File: config.mk
export PLATFORM = asap7
export DESIGN_NAME = single_stream_argmin
export DESIGN_NICKNAME = d
export VERILOG_FILES = /design/src/rtl/single_stream_argmin.sv
export SDC_FILE = /design/constraint.sdc
export NUM_CORES = 1
export LEC_CHECK = 0
export ABC_AREA = 1
export ABC_CLOCK_PERIOD_IN_PS = 510
export BUFFER_PORTS_ARGS = -buffer_cell BUFx2_ASAP7_75t_R
export CAP_MARGIN = 10
export CORE_MARGIN = 1
export CORE_UTILIZATION = 35
export CORNER = WC
export CTS_BUF_LIST = BUFx8_ASAP7_75t_R
export DETAILED_ROUTE_END_ITERATION = 8
export SLEW_MARGIN = 20
export SYNTH_ARGS = -nofsm -noshare
export SYNTH_HDL_FRONTEND = slang
export SYNTH_SLANG_ARGS = --single-unit
File: constraint.sdc
# times in ps, capacitances in fF
create_clock -name clk -period 510 [get_ports clk]
set_clock_uncertainty 5 [all_clocks]
set_input_delay 51 -clock clk [delete_from_list [all_inputs] [get_ports clk]]
set_output_delay 51 -clock clk [all_outputs]
set_load 2 [all_outputs]
File: src/rtl/single_stream_argmin.sv
// Streaming binary32 running-minimum / argmin tracker over s_last-framed samples.
// Each frame produces one held result (min, index, length, NaN/empty/overflow flags).
module single_stream_argmin #(
    parameter int unsigned IDX_W     = 16,
    parameter logic [31:0] NAN_VALUE = 32'h7FC0_0000
) (
    input  logic               clk,
    input  logic               rst_n,
    input  logic [31:0]        s_data,
    input  logic               s_valid,
    input  logic               s_last,
    output logic               s_ready,
    output logic [31:0]        m_min,
    output logic [IDX_W-1:0]   m_idx,
    output logic [IDX_W:0]     m_len,
    output logic               m_nan,
    output logic               m_empty,
    output logic               m_ovf,
    output logic               m_valid,
    input  logic               m_ready
);
    localparam int unsigned POS_W = IDX_W + 1;

    typedef enum logic {ACC, OUT} state_t;

    // Sign-magnitude less-than; -0 and +0 compare equal.
    function automatic logic f32_lt(input logic [31:0] a, input logic [31:0] b);
        logic r;
        if (a[31] != b[31]) r = a[31] && ((a[30:0] | b[30:0]) != 31'd0);
        else if (!a[31])    r = a[30:0] < b[30:0];
        else                r = a[30:0] > b[30:0];
        return r;
    endfunction

    state_t             state_q, state_d;
    logic [POS_W-1:0]   pos_q, pos_d;
    logic [31:0]        min_q, min_d;
    logic [IDX_W-1:0]   idx_q, idx_d;
    logic               have_q, have_d;
    logic               nan_q, nan_d;
    logic               ovf_q, ovf_d;

    logic               s_ready_d, m_valid_d;
    logic [31:0]        m_min_d;
    logic [IDX_W-1:0]   m_idx_d;
    logic [POS_W-1:0]   m_len_d;
    logic               m_nan_d, m_empty_d, m_ovf_d;

    logic               accept_c, is_nan_c, in_range_c, take_c;
    logic [POS_W-1:0]   pos_inc_c;
    logic [31:0]        min_fin_c;
    logic [IDX_W-1:0]   idx_fin_c;
    logic               have_fin_c, nan_fin_c, ovf_fin_c;

    // Accumulator values as they stand after including the current sample.
    assign accept_c   = s_valid && s_ready;
    assign is_nan_c   = (s_data[30:23] == 8'hFF) && (s_data[22:0] != 23'd0);
    assign in_range_c = !pos_q[IDX_W];
    assign take_c     = accept_c && !is_nan_c && in_range_c && (!have_q || f32_lt(s_data, min_q));
    assign pos_inc_c  = (&pos_q) ? pos_q : pos_q + POS_W'(1);
    assign min_fin_c  = take_c ? s_data : min_q;
    assign idx_fin_c  = take_c ? pos_q[IDX_W-1:0] : idx_q;
    assign have_fin_c = have_q || take_c;
    assign nan_fin_c  = nan_q || (accept_c && is_nan_c);
    assign ovf_fin_c  = ovf_q || (accept_c && !in_range_c);

    always_comb begin
        state_d   = state_q;
        pos_d     = pos_q;
        min_d     = min_q;
        idx_d     = idx_q;
        have_d    = have_q;
        nan_d     = nan_q;
        ovf_d     = ovf_q;
        s_ready_d = s_ready;
        m_valid_d = m_valid;
        m_min_d   = m_min;
        m_idx_d   = m_idx;
        m_len_d   = m_len;
        m_nan_d   = m_nan;
        m_empty_d = m_empty;
        m_ovf_d   = m_ovf;
        if (state_q == ACC) begin
            if (accept_c && s_last) begin
                state_d   = OUT;
                s_ready_d = 1'b0;
                m_valid_d = 1'b1;
                m_min_d   = have_fin_c ? min_fin_c : NAN_VALUE;
                m_idx_d   = have_fin_c ? idx_fin_c : '0;
                m_len_d   = pos_inc_c;
                m_nan_d   = nan_fin_c;
                m_empty_d = !have_fin_c;
                m_ovf_d   = ovf_fin_c;
            end else if (accept_c) begin
                pos_d  = pos_inc_c;
                min_d  = min_fin_c;
                idx_d  = idx_fin_c;
                have_d = have_fin_c;
                nan_d  = nan_fin_c;
                ovf_d  = ovf_fin_c;
            end
        end else if (m_ready) begin
            state_d   = ACC;
            s_ready_d = 1'b1;
            m_valid_d = 1'b0;
            pos_d     = '0;
            min_d     = '0;
            idx_d     = '0;
            have_d    = 1'b0;
            nan_d     = 1'b0;
            ovf_d     = 1'b0;
        end
    end

    always_ff @(posedge clk or negedge rst_n) begin
        if (!rst_n) begin
            state_q <= ACC;
            pos_q   <= '0;
            min_q   <= '0;
            idx_q   <= '0;
            have_q  <= 1'b0;
            nan_q   <= 1'b0;
            ovf_q   <= 1'b0;
            s_ready <= 1'b1;
            m_valid <= 1'b0;
            m_min   <= NAN_VALUE;
            m_idx   <= '0;
            m_len   <= '0;
            m_nan   <= 1'b0;
            m_empty <= 1'b0;
            m_ovf   <= 1'b0;
        end else begin
            state_q <= state_d;
            pos_q   <= pos_d;
            min_q   <= min_d;
            idx_q   <= idx_d;
            have_q  <= have_d;
            nan_q   <= nan_d;
            ovf_q   <= ovf_d;
            s_ready <= s_ready_d;
            m_valid <= m_valid_d;
            m_min   <= m_min_d;
            m_idx   <= m_idx_d;
            m_len   <= m_len_d;
            m_nan   <= m_nan_d;
            m_empty <= m_empty_d;
            m_ovf   <= m_ovf_d;
        end
    end
endmodule

==> summary.txt, run 1 <==
DIE
----------------------------------------------------------------------------------------------------
Die Ht                                                                                      21.23 um
Total die area                                                                             450.5 um2
Effective utilization at floorplan                                                            35.71%
Row Count                                                                                         70
Die X                                                                                       21.23 um
I/O pins                                                                                         107
Core region area                                                                           362.3 um2

YOSYS
----------------------------------------------------------------------------------------------------
Async set or reset register ratio after synthesis                                             100.0%
Share of the yosys chip area belonging to registers                                           40.73%
Number of distinct library cells after synthesis                                                  31
Combined area of all synthesized cells                                                     129.4 um2
Count of synthesis-stage warnings from yosys                                                       1
Register bit count reported by yosys                                                             139
Gate count after technology mapping                                                              984
Most instantiated flip-flop cell in the synthesis netlist                                DFFASRHQNx1
Mean instance size in the synthesized netlist                                             0.1315 um2

TIMING
----------------------------------------------------------------------------------------------------
Crit share post-route                                                                         110.7%
Unrepaired setup endpoints after global routing                                                 true
Crit path time final                                                                        564.4 ps
Hold Violations, Final                                                                             0
Achievable frequency                                                                        1772 MHz
PnR worst setup slack                                                                      -54.38 ps
Setup violation total in the final timing report                                                  96
Final sum of negative setup slack                                                           -4585 ps
Slew at the pin closest to its max-slew limit                                               239.5 ps
Minimum hold slack                                                                          5.091 ps
Worst relative slew slack                                                                     25.16%
Max-slew violation count                                                                           0

WORST SETUP PATH
----------------------------------------------------------------------------------------------------
Type of the setup path with the least slack                                             register to register
Biggest fanout along the worst timing path                                                        10
Count of cells along the worst register-to-register path                                          14
Required time reported for the critical path endpoint                                         564 ps
Crit path arrival time                                                                        618 ps
Kind of end point of the critical path                                                      register
CP startpoint kind                                                                          register
Worst reg2reg startpoint                                                                   min_q[26]
Worst setup path start                                                                     min_q[26]
Register-to-Register Setup Slack                                                              -54 ps
Reg-to-reg critical path endpoint                                                          min_q[29]

CLOCKING
----------------------------------------------------------------------------------------------------
Clk buf depth                                                                                      2
Root Buffer                                                                                    BUFx8
Clock-pin slew reported for the worst setup and hold paths after clock tree synthesis          25 ps
Worst-skew pair later-pin latency                                                              94 ps
Cts bufs inserted                                                                                 17
CTS tree                                                                                        done
Number of clock sinks seen by CTS                                                                139
Number of H-tree branching levels                                                                  4

LAYOUT
----------------------------------------------------------------------------------------------------
Signed area change from the synthesized netlist to the final layout                           30.69%
Total Nets Final                                                                                1406
Fraction of layout cells with a size suffix above 1                                           36.76%
Fill count                                                                                      1886
Final Non-Filler Cells                                                                          1522
Most frequent standard cell in the layout excluding fill and tap cells                         BUFx2
Total inserted antenna cells                                                                       0
Leading cell types in the layout, fill and taps excluded                                BUFx2 (236), INVx1 (161), DFFASRHQNx1 (139), TIEHIx1 (139), NAND2x1 (100)

GLOBAL ROUTE
----------------------------------------------------------------------------------------------------
First-pass GRT wire length                                                                  4.903 mm
Via count of the first global-routing pass                                                      8996
Pin count of the biggest net entering global routing                                              63
Global Route Usage Sum                                                                        8.640%
Total grt overflow                                                                                 0

PLACE
----------------------------------------------------------------------------------------------------
# port buffers                                                                                   106
RePlAce Congestion                                                                            0.5755
Number of instances in the placed design                                                        1461
Post-detail-place hpwl                                                                      2.227 mm
Minimum setup slack after placement                                                        -56.86 ps

DETAILED ROUTING
----------------------------------------------------------------------------------------------------
Via density per instance                                                                       6.481
Post-DR wirelength/cell                                                                     2.101 um
Remaining antenna violation count                                                                  0
DR iter-0 viols                                                                                  195
Wire length after detailed routing                                                          3.198 mm
Pre-antenna DRT Iters                                                                              4
Number of design rule violations left after detail routing                                         0
Vias                                                                                            9864

PWR
----------------------------------------------------------------------------------------------------
Max VDD drop                                                                                 2343 uV
Total chip power                                                                          0.001400 W
Leakage component of the power                                                               1815 nW
Pwr per Cell Area                                                                        8279 nW/um2

HOLD PATH
----------------------------------------------------------------------------------------------------
Worst min-delay path category                                                           input port to async pin

RUN STATUS
----------------------------------------------------------------------------------------------------
Outcome                                                                                 finished, violations left
Failing checks                                                                          negative setup slack

RUN
----------------------------------------------------------------------------------------------------
Max_cap viols                                                                                      0

## power by group
group / switching [W] / internal (W)
Combinational: 0.000437 / 0.000357
Sequential: 0.0000579 / 0.000332
Clock: 0.000113 / 0.000102
Total: 0.000608 / 0.000790
## routing by layer
layer,vias up,track usage (%),routed length [um]
M5,0,1.715,70
M7,-,0,0
M4,75,2.239,237
M6,0,0,0
M1,3721,-,-
M3,455,17.23,1580
M2,5613,20.94,1310
## area by class of cell
class	instances	area [um2]	area share (%)
clock buffers	17	2.974	1.759
clock inverters	15	2.056	1.216
inverters	162	7.159	4.234
multi-input cells	630	70.17	41.51
flip-flops and latches	139	52.69	31.17
well taps	140	4.082	2.415
tie cells	139	6.080	3.596
repair buffers	280	23.85	14.11
## critical path, stage by stage, from the launching register on
cell and delay (ps):
DFFASRHQNx1 112, XOR2x2 63, NAND2x1 19, NOR2x1 26, NAND2x2 20, NOR3x1 24
OAI21x1 31, NAND2x2 27, AND2x2 34, OAI21x1 19, BUFx3 40, BUFx12f 35
NAND2x1 25, NAND2x1 22, OAI21x1 19
## cells by family after synthesis
kind of cell,Yosys count,synth area share [%]
and+or+nand+nor,365,26.16
buffers and inverters,214,8.926
AOI/OAI and AO/OA,209,17.54
DFF,139,40.73
xor gates and xnor gates,41,5.094
adders and majority gates,15,1.521
other,1,0.03381
## stage by stage
stage | utilization (%) | cell area, um2
6_report | 46.66 | 169.1
5_1_grt | 46.66 | 169.1
4_1_cts | 45.47 | 164.8
3_5_place_dp | 42.78 | 155.0
3_3_place_gp | 42.78 | 155.0
2_1_floorplan | - | 135.9
## worst max-delay path by stage
stage                      endpoint  slack (ps)
final                     min_q[29]         -54
after floorplan            min_q[0]         -42
after CTS                  m_idx[2]         -49
after global placement     min_q[6]         -47
after detailed placement   min_q[6]         -57
after global routing      min_q[11]         -72
## state kept, by name, indices dropped and copies added (netlist names), 16 cells and up
signal  flops
m_min      32
idx_q      16
m_len      17
pos_q      17
m_idx      16
min_q      32
## what timing repair did
item                       in CTS  in global routing
pin swaps                      24                 45
resized for setup              60                 60
setup buffers                  11                  7
hold buffers                    5                  0
hold endpoints to repair       59                  0
gates cloned                    5                  1
setup endpoints to repair      97                100
## synth_stat cells (5+ instances only)
library cell / instances / area [um2]
OA21x2: 8 / 0.8165
NAND2x1: 182 / 15.92
AOI21x1: 23 / 2.683
OR3x1: 37 / 3.237
AND2x2: 29 / 2.537
NAND2x2: 14 / 2.041
AND4x1: 10 / 1.021
AND3x1: 15 / 1.312
AO21x1: 63 / 5.511
OAI21x1: 99 / 11.55
NAND3x1: 7 / 1.123
INVx1: 162 / 7.086
BUFx2: 44 / 3.208
MAJx2: 15 / 1.968
OAI22x1: 9 / 1.312
OR4x1: 5 / 0.5103
XNOR2x2: 8 / 1.283
AO32x1: 7 / 0.8165
NOR2x1: 59 / 5.161
DFFASRHQNx1: 139 / 52.69
XOR2x2: 32 / 5.132
No activity file was read; power rests on OpenSTA's default activity.
==> run 2: changes to the inputs <==
--- a/config.mk
+++ b/config.mk
@@ -9,7 +9,7 @@
 export ABC_CLOCK_PERIOD_IN_PS = 510
 export BUFFER_PORTS_ARGS = -buffer_cell BUFx2_ASAP7_75t_R
 export CAP_MARGIN = 10
-export CORE_MARGIN = 1
+export CORE_MARGIN = 2
 export CORE_UTILIZATION = 35
 export CORNER = WC
 export CTS_BUF_LIST = BUFx8_ASAP7_75t_R
==> summary.txt, run 2 (synthesis results as in run 1) <==
WORST SETUP PATH
----------------------------------------------------------------------------------------------------
CP startpoint kind                                                                          register
Type of the setup path with the least slack                                             register to register
Biggest fanout along the worst timing path                                                         8
Crit path arrival time                                                                        618 ps
Count of cells along the worst register-to-register path                                          15
Kind of end point of the critical path                                                      register
Required time reported for the critical path endpoint                                         564 ps

DETAILED ROUTING
----------------------------------------------------------------------------------------------------
Sum of routed wire segments on M2                                                           1.276 mm
Pre-antenna DRT Iters                                                                              4
Wire length after detailed routing                                                          3.256 mm
Detailed-routed wire length on M4                                                             274 um
DR iter-0 viols                                                                                  206
Number of design rule violations left after detail routing                                         0
Remaining antenna violation count                                                                  0
Vias                                                                                            9712
Routed length on M3                                                                         1.614 mm
Via density per instance                                                                       6.423
Post-DR wirelength/cell                                                                     2.153 um

LAYOUT
----------------------------------------------------------------------------------------------------
Signed area change from the synthesized netlist to the final layout                           29.74%
Total Nets Final                                                                                1396
Most frequent standard cell in the layout excluding fill and tap cells                         BUFx2
Fill count                                                                                      1905
Total inserted antenna cells                                                                       0
Leading cell types in the layout, fill and taps excluded                                BUFx2 (219), INVx1 (158), DFFASRHQNx1 (139), TIEHIx1 (139), NAND2x2 (102)
Fraction of layout cells with a size suffix above 1                                           36.73%
Total non-filler cell area in the finished layout                                          167.8 um2
Registers with the highest flip-flop counts                                             m_min x32, min_q x32

CLOCKING
----------------------------------------------------------------------------------------------------
Root Buffer                                                                                    BUFx8
Number of clock sinks seen by CTS                                                                139
Clock-pin slew reported for the worst setup and hold paths after clock tree synthesis          27 ps
Number of H-tree branching levels                                                                  4
Cts bufs inserted                                                                                 17
CTS tree                                                                                        done
Clk buf depth                                                                                      2
Worst-skew pair later-pin latency                                                              93 ps

PLACE
----------------------------------------------------------------------------------------------------
Minimum setup slack after placement                                                        -55.37 ps
RePlAce Congestion                                                                            0.5789
# port buffers                                                                                   106
Post-detail-place hpwl                                                                      2.309 mm
Placed cell area                                                                           154.6 um2

TIMING
----------------------------------------------------------------------------------------------------
Slew at the pin closest to its max-slew limit                                               195.1 ps
Achievable frequency                                                                        1774 MHz
Max-slew violation count                                                                           0
Worst relative slew slack                                                                     39.04%
Hold Violations, Final                                                                             0
Crit path time final                                                                        563.8 ps
Setup violation total in the final timing report                                                  96
Unrepaired setup endpoints after global routing                                                 true
PnR worst setup slack                                                                      -53.83 ps
Crit share post-route                                                                         110.6%

GLOBAL ROUTE
----------------------------------------------------------------------------------------------------
Total grt overflow                                                                                 0
First-pass GRT wire length                                                                  5.046 mm
Via count of the first global-routing pass                                                      9149
Global Route Usage Sum                                                                        7.420%
Pin count of the biggest net entering global routing                                              46

PWR
----------------------------------------------------------------------------------------------------
Max VDD drop                                                                                 3455 uV
Pwr per Cell Area                                                                        8322 nW/um2
Leakage component of the power                                                               1801 nW

DIE
----------------------------------------------------------------------------------------------------
Effective utilization at floorplan                                                            35.71%
Core region area                                                                           362.3 um2
Die Ht                                                                                      23.23 um
Die X                                                                                       23.23 um
Row Count                                                                                         70
Total die area                                                                             539.4 um2
I/O pins                                                                                         107

RUN STATUS
----------------------------------------------------------------------------------------------------
Outcome                                                                                 finished, violations left
Failing checks                                                                          negative setup slack

HOLD PATH
----------------------------------------------------------------------------------------------------
Worst min-delay path category                                                           input port to async pin

RUN
----------------------------------------------------------------------------------------------------
Max_cap viols                                                                                      0

## run 2: changes by cell type in the layout (fill, tap and decap cells not counted), moves of 2 or more
cell,delta
BUFx2,-17
BUFx3,+7
NAND2x1,-6
NAND2x2,+6
INVx2,+5
INVx1,-3
CKINVDCx5p33,-2
NOR2x1,+2
NOR2x2,-2
## run 2: critical path, cell delays in order (launching register included)
cell         delay [ps]
DFFASRHQNx1         105
BUFx2                40
AND4x1               56
NAND2x1              20
NOR2x1               20
NAND2x1              16
NOR2x1               22
OAI21x1              19
BUFx2                34
AOI21x1              21
AOI21x1              25
BUFx3                43
BUFx12f              36
NAND2x1              26
NAND2x2              19
OAI21x1              20
## run 2: final timing paths
path | slack, ps | startpoint | endpoint
setup / recovery | -54 | min_q[27] | min_q[6]
hold / removal | 13 | rst_n | m_idx[0]
setup reg to reg | -54 | min_q[27] | min_q[6]
hold reg to reg | 82 | m_valid | m_valid
max in group asynchronous | 321 | rst_n | m_idx[15]
min in group clk | 13 | m_ready | state_q
## run 2: area by class of cell
type / count / area (um2) / area share [%]
tap: 140 / 4.082 / 2.432
clock inverter: 14 / 1.181 / 0.7036
sequential: 139 / 52.69 / 31.39
tie: 139 / 6.080 / 3.622
clock buffer: 18 / 3.149 / 1.876
inverter: 162 / 7.188 / 4.282
timing repair buffer: 270 / 23.08 / 13.75
multi-input combinational: 630 / 70.39 / 41.94
## run 2: where the power goes
group / switching [W] / total [W] / internal (W)
Clock: 0.000109 / 0.000212 / 0.000104
Combinational: 0.000437 / 0.000795 / 0.000357
Sequential: 0.0000579 / 0.000390 / 0.000332
## run 2: through the flow
stage	TNS, ps	hold slack [ps]	total power, W	util, %	cells
floorplan	-2505	3.158	0.0009136	-	1122
finish	-4529	12.89	0.001397	46.33	1512
global route	-6817	9.483	0.001459	46.33	1512
detailed placement	-4708	65.83	0.001092	42.67	1455
global placement	-4656	65.26	0.001087	42.67	1455
CTS	-4415	8.803	0.001389	45.86	1508
## run 2: metal layers
layer	GRT usage, %	share of wire (%)
M7	0	0
M6	0	0
M5	1.625	2.8
M4	2.283	8.4
M3	15.11	50
M2	17.03	39
## run 2: repair_timing
action	CTS	global route
endpoints found under the hold margin	55	0
setup endpoints to repair	98	102
gates cloned	6	1
gates resized for setup	98	27
setup buffers	10	3
hold buffers	5	0
pin swaps	41	15
==> run 3: changes to the inputs <==
--- a/config.mk
+++ b/config.mk
@@ -5,7 +5,6 @@
 export SDC_FILE = /design/constraint.sdc
 export NUM_CORES = 1
 export LEC_CHECK = 0
-export ABC_AREA = 1
 export ABC_CLOCK_PERIOD_IN_PS = 510
 export BUFFER_PORTS_ARGS = -buffer_cell BUFx2_ASAP7_75t_R
 export CAP_MARGIN = 10
==> summary.txt, run 3 <==
TIMING
----------------------------------------------------------------------------------------------------
Crit path time final                                                                        634.7 ps
Final sum of negative setup slack                                                          -11152 ps
Hold Violations, Final                                                                             0
Worst relative slew slack                                                                     44.32%
Setup violation total in the final timing report                                                  97
Achievable frequency                                                                        1575 MHz
Max-slew violation count                                                                           0
PnR worst setup slack                                                                      -124.7 ps
Unrepaired setup endpoints after global routing                                                 true
Crit share post-route                                                                         124.5%
Slew at the pin closest to its max-slew limit                                               178.2 ps
Minimum hold slack                                                                          3.854 ps

CLOCKING
----------------------------------------------------------------------------------------------------
Number of clock sinks seen by CTS                                                                139
Clk buf depth                                                                                      2
CTS tree                                                                                        done
Number of H-tree branching levels                                                                  4
Worst-skew pair later-pin latency                                                              97 ps
Root Buffer                                                                                    BUFx8
Cts bufs inserted                                                                                 17
Clock-pin slew reported for the worst setup and hold paths after clock tree synthesis          26 ps

GLOBAL ROUTE
----------------------------------------------------------------------------------------------------
Global Route Usage Sum                                                                        7.818%
Total grt overflow                                                                                 0
First-pass GRT wire length                                                                  6.026 mm
Most crowded layer after global routing                                                           M2
Global routing usage on M2                                                                    18.37%
Pin count of the biggest net entering global routing                                              58
GR M4 Demand/Resource                                                                         2.537%
M3 capacity usage during global routing                                                       15.15%
Via count of the first global-routing pass                                                     10440

YOSYS
----------------------------------------------------------------------------------------------------
Combined area of all synthesized cells                                                     151.2 um2
Most instantiated flip-flop cell in the synthesis netlist                                DFFASRHQNx1
Number of distinct library cells after synthesis                                                  42
Cells taking the most area after synthesis                                              DFFASRHQNx1 (35%), OA31x2 (10%), AND3x1 (7.9%)
Mean instance size in the synthesized netlist                                             0.1465 um2
Register bit count reported by yosys                                                             139
Cell taking the most area after synthesis                                                DFFASRHQNx1
Count of synthesis-stage warnings from yosys                                                       1
Area share of the leading cell type in the synthesized netlist                                34.86%
Gate count after technology mapping                                                             1032
Most common cell in the synthesized netlist                                                    INVx1
Async set or reset register ratio after synthesis                                             100.0%
Share of the yosys chip area belonging to registers                                           34.86%
Most frequent cells after synthesis                                                     INVx1 (145), DFFASRHQNx1 (139), AND3x1 (136)

WORST SETUP PATH
----------------------------------------------------------------------------------------------------
Crit path arrival time                                                                        695 ps
Kind of end point of the critical path                                                      register
Reg-to-reg critical path endpoint                                                          min_q[23]
Type of the setup path with the least slack                                             register to register
Register-to-Register Setup Slack                                                             -125 ps
CP startpoint kind                                                                          register
Required time reported for the critical path endpoint                                         571 ps
Worst reg2reg startpoint                                                                   min_q[10]
Count of cells along the worst register-to-register path                                          10
Biggest fanout along the worst timing path                                                         7

PLACE
----------------------------------------------------------------------------------------------------
RePlAce Congestion                                                                            0.5996
Post-detail-place hpwl                                                                      2.833 mm
# port buffers                                                                                   106
Number of instances in the placed design                                                        1499
Placed cell area                                                                           175.6 um2

LAYOUT
----------------------------------------------------------------------------------------------------
Total inserted antenna cells                                                                       0
Total non-filler cell area in the finished layout                                          184.0 um2
Registers with the highest flip-flop counts                                             m_min x32, min_q x32
Leading cell types in the layout, fill and taps excluded                                BUFx2 (231), INVx1 (145), DFFASRHQNx1 (139), TIEHIx1 (139), AND3x1 (135)
Final Non-Filler Cells                                                                          1555
Signed area change from the synthesized netlist to the final layout                           21.71%
Most frequent standard cell in the layout excluding fill and tap cells                         BUFx2
Fraction of layout cells with a size suffix above 1                                           47.47%
Total Nets Final                                                                                1428

DETAILED ROUTING
----------------------------------------------------------------------------------------------------
Remaining antenna violation count                                                                  0
Pre-antenna DRT Iters                                                                              4
DR iter-0 viols                                                                                  344
Number of design rule violations left after detail routing                                         0
Via density per instance                                                                       7.558
Post-DR wirelength/cell                                                                     2.597 um
Vias                                                                                           11750
Wire length after detailed routing                                                          4.038 mm

DIE
----------------------------------------------------------------------------------------------------
I/O pins                                                                                         107
Effective utilization at floorplan                                                            35.62%
Die Ht                                                                                      24.78 um
Core region area                                                                           424.4 um2
Row Count                                                                                         76
Die X                                                                                       24.78 um
Total die area                                                                             614.1 um2

PWR
----------------------------------------------------------------------------------------------------
Leakage component of the power                                                               2197 nW
Total chip power                                                                          0.001237 W
Max VDD drop                                                                                 2754 uV
Pwr per Cell Area                                                                        6722 nW/um2

HOLD PATH
----------------------------------------------------------------------------------------------------
Worst min-delay path category                                                           input port to async pin

RUN STATUS
----------------------------------------------------------------------------------------------------
Failing checks                                                                          negative setup slack
Outcome                                                                                 finished, violations left

RUN
----------------------------------------------------------------------------------------------------
Max_cap viols                                                                                      0

run 3: how the worst max path moves through the flow:
stage	from	slack, ps	endpoint
final	min_q[10]	-125	min_q[23]
after CTS	min_q[10]	-115	m_min[5]
after global placement	min_q[10]	-133	m_min[29]
after detailed placement	min_q[28]	-141	m_min[28]
after floorplan	min_q[29]	-130	idx_q[6]
after global routing	min_q[28]	-133	m_min[18]
run 3: worst max-delay path, stage by stage (launching register included):
cell         delay, ps
DFFASRHQNx1        111
XOR2x2              64
AND5x2              59
AND3x1              37
AO221x1             53
AO211x2             53
AO22x2              46
OA211x2             63
BUFx3               37
BUFx6f              29
AO211x2             41
run 3: logic make-up (layout without fill, tap and decap cells):
logic type	Yosys count	after routing	synth area share (%)
other cells	1	139	0.02894
xor+xnor	34	34	3.627
compound gates	287	287	31.80
buf+inv	236	469	9.394
simple gates	330	330	19.86
flops	139	139	34.86
fa+ha+maj	5	5	0.4340
run 3: routing by layer:
metal / share of wire [%] / vias to the layer above / routed length [um]
M7: 0 / - / 0
M6: 0 / 0 / 0
M5: 2.6 / 0 / 105
M4: 9.1 / 86 / 368
M3: 48 / 658 / 1919
M2: 41 / 6753 / 1645
M1: - / 4256 / -
run 3: layout make-up:
| class | count | area (um2) |
|---|---|---|
| Fill cell | 2083 | 240.4 |
| Multi-Input combinational cell | 656 | 84.97 |
| Sequential cell | 139 | 52.69 |
| Timing Repair Buffer | 293 | 25.22 |
| Inverter | 145 | 6.357 |
| Tie cell | 139 | 6.080 |
| Tap cell | 152 | 4.432 |
| Clock buffer | 19 | 3.324 |
| Clock inverter | 12 | 0.9040 |
run 3: power by group:
group / internal, W / switching, W / leakage [nW]
registers: 0.000301 / 0.0000476 / 274
clock network: 0.000106 / 0.000104 / 76.1
logic: 0.000326 / 0.000350 / 1850
run 3: what timing repair did:
item,in CTS,in global routing
endpoints found under the setup margin,96,101
hold buffers,6,0
pin swaps,14,9
hold endpoints to repair,49,0
resized for setup,37,6
gates cloned,5,0
setup buffers,15,0
run 3: per-stage QoR:
step | setup slack, ps | util (%)
after floorplan | -130.4 | -
after global placement | -133.3 | 41.37
after detailed placement | -140.8 | 41.37
after CTS | -115.3 | 43.35
after global routing | -132.8 | 43.35
final | -124.7 | 43.35
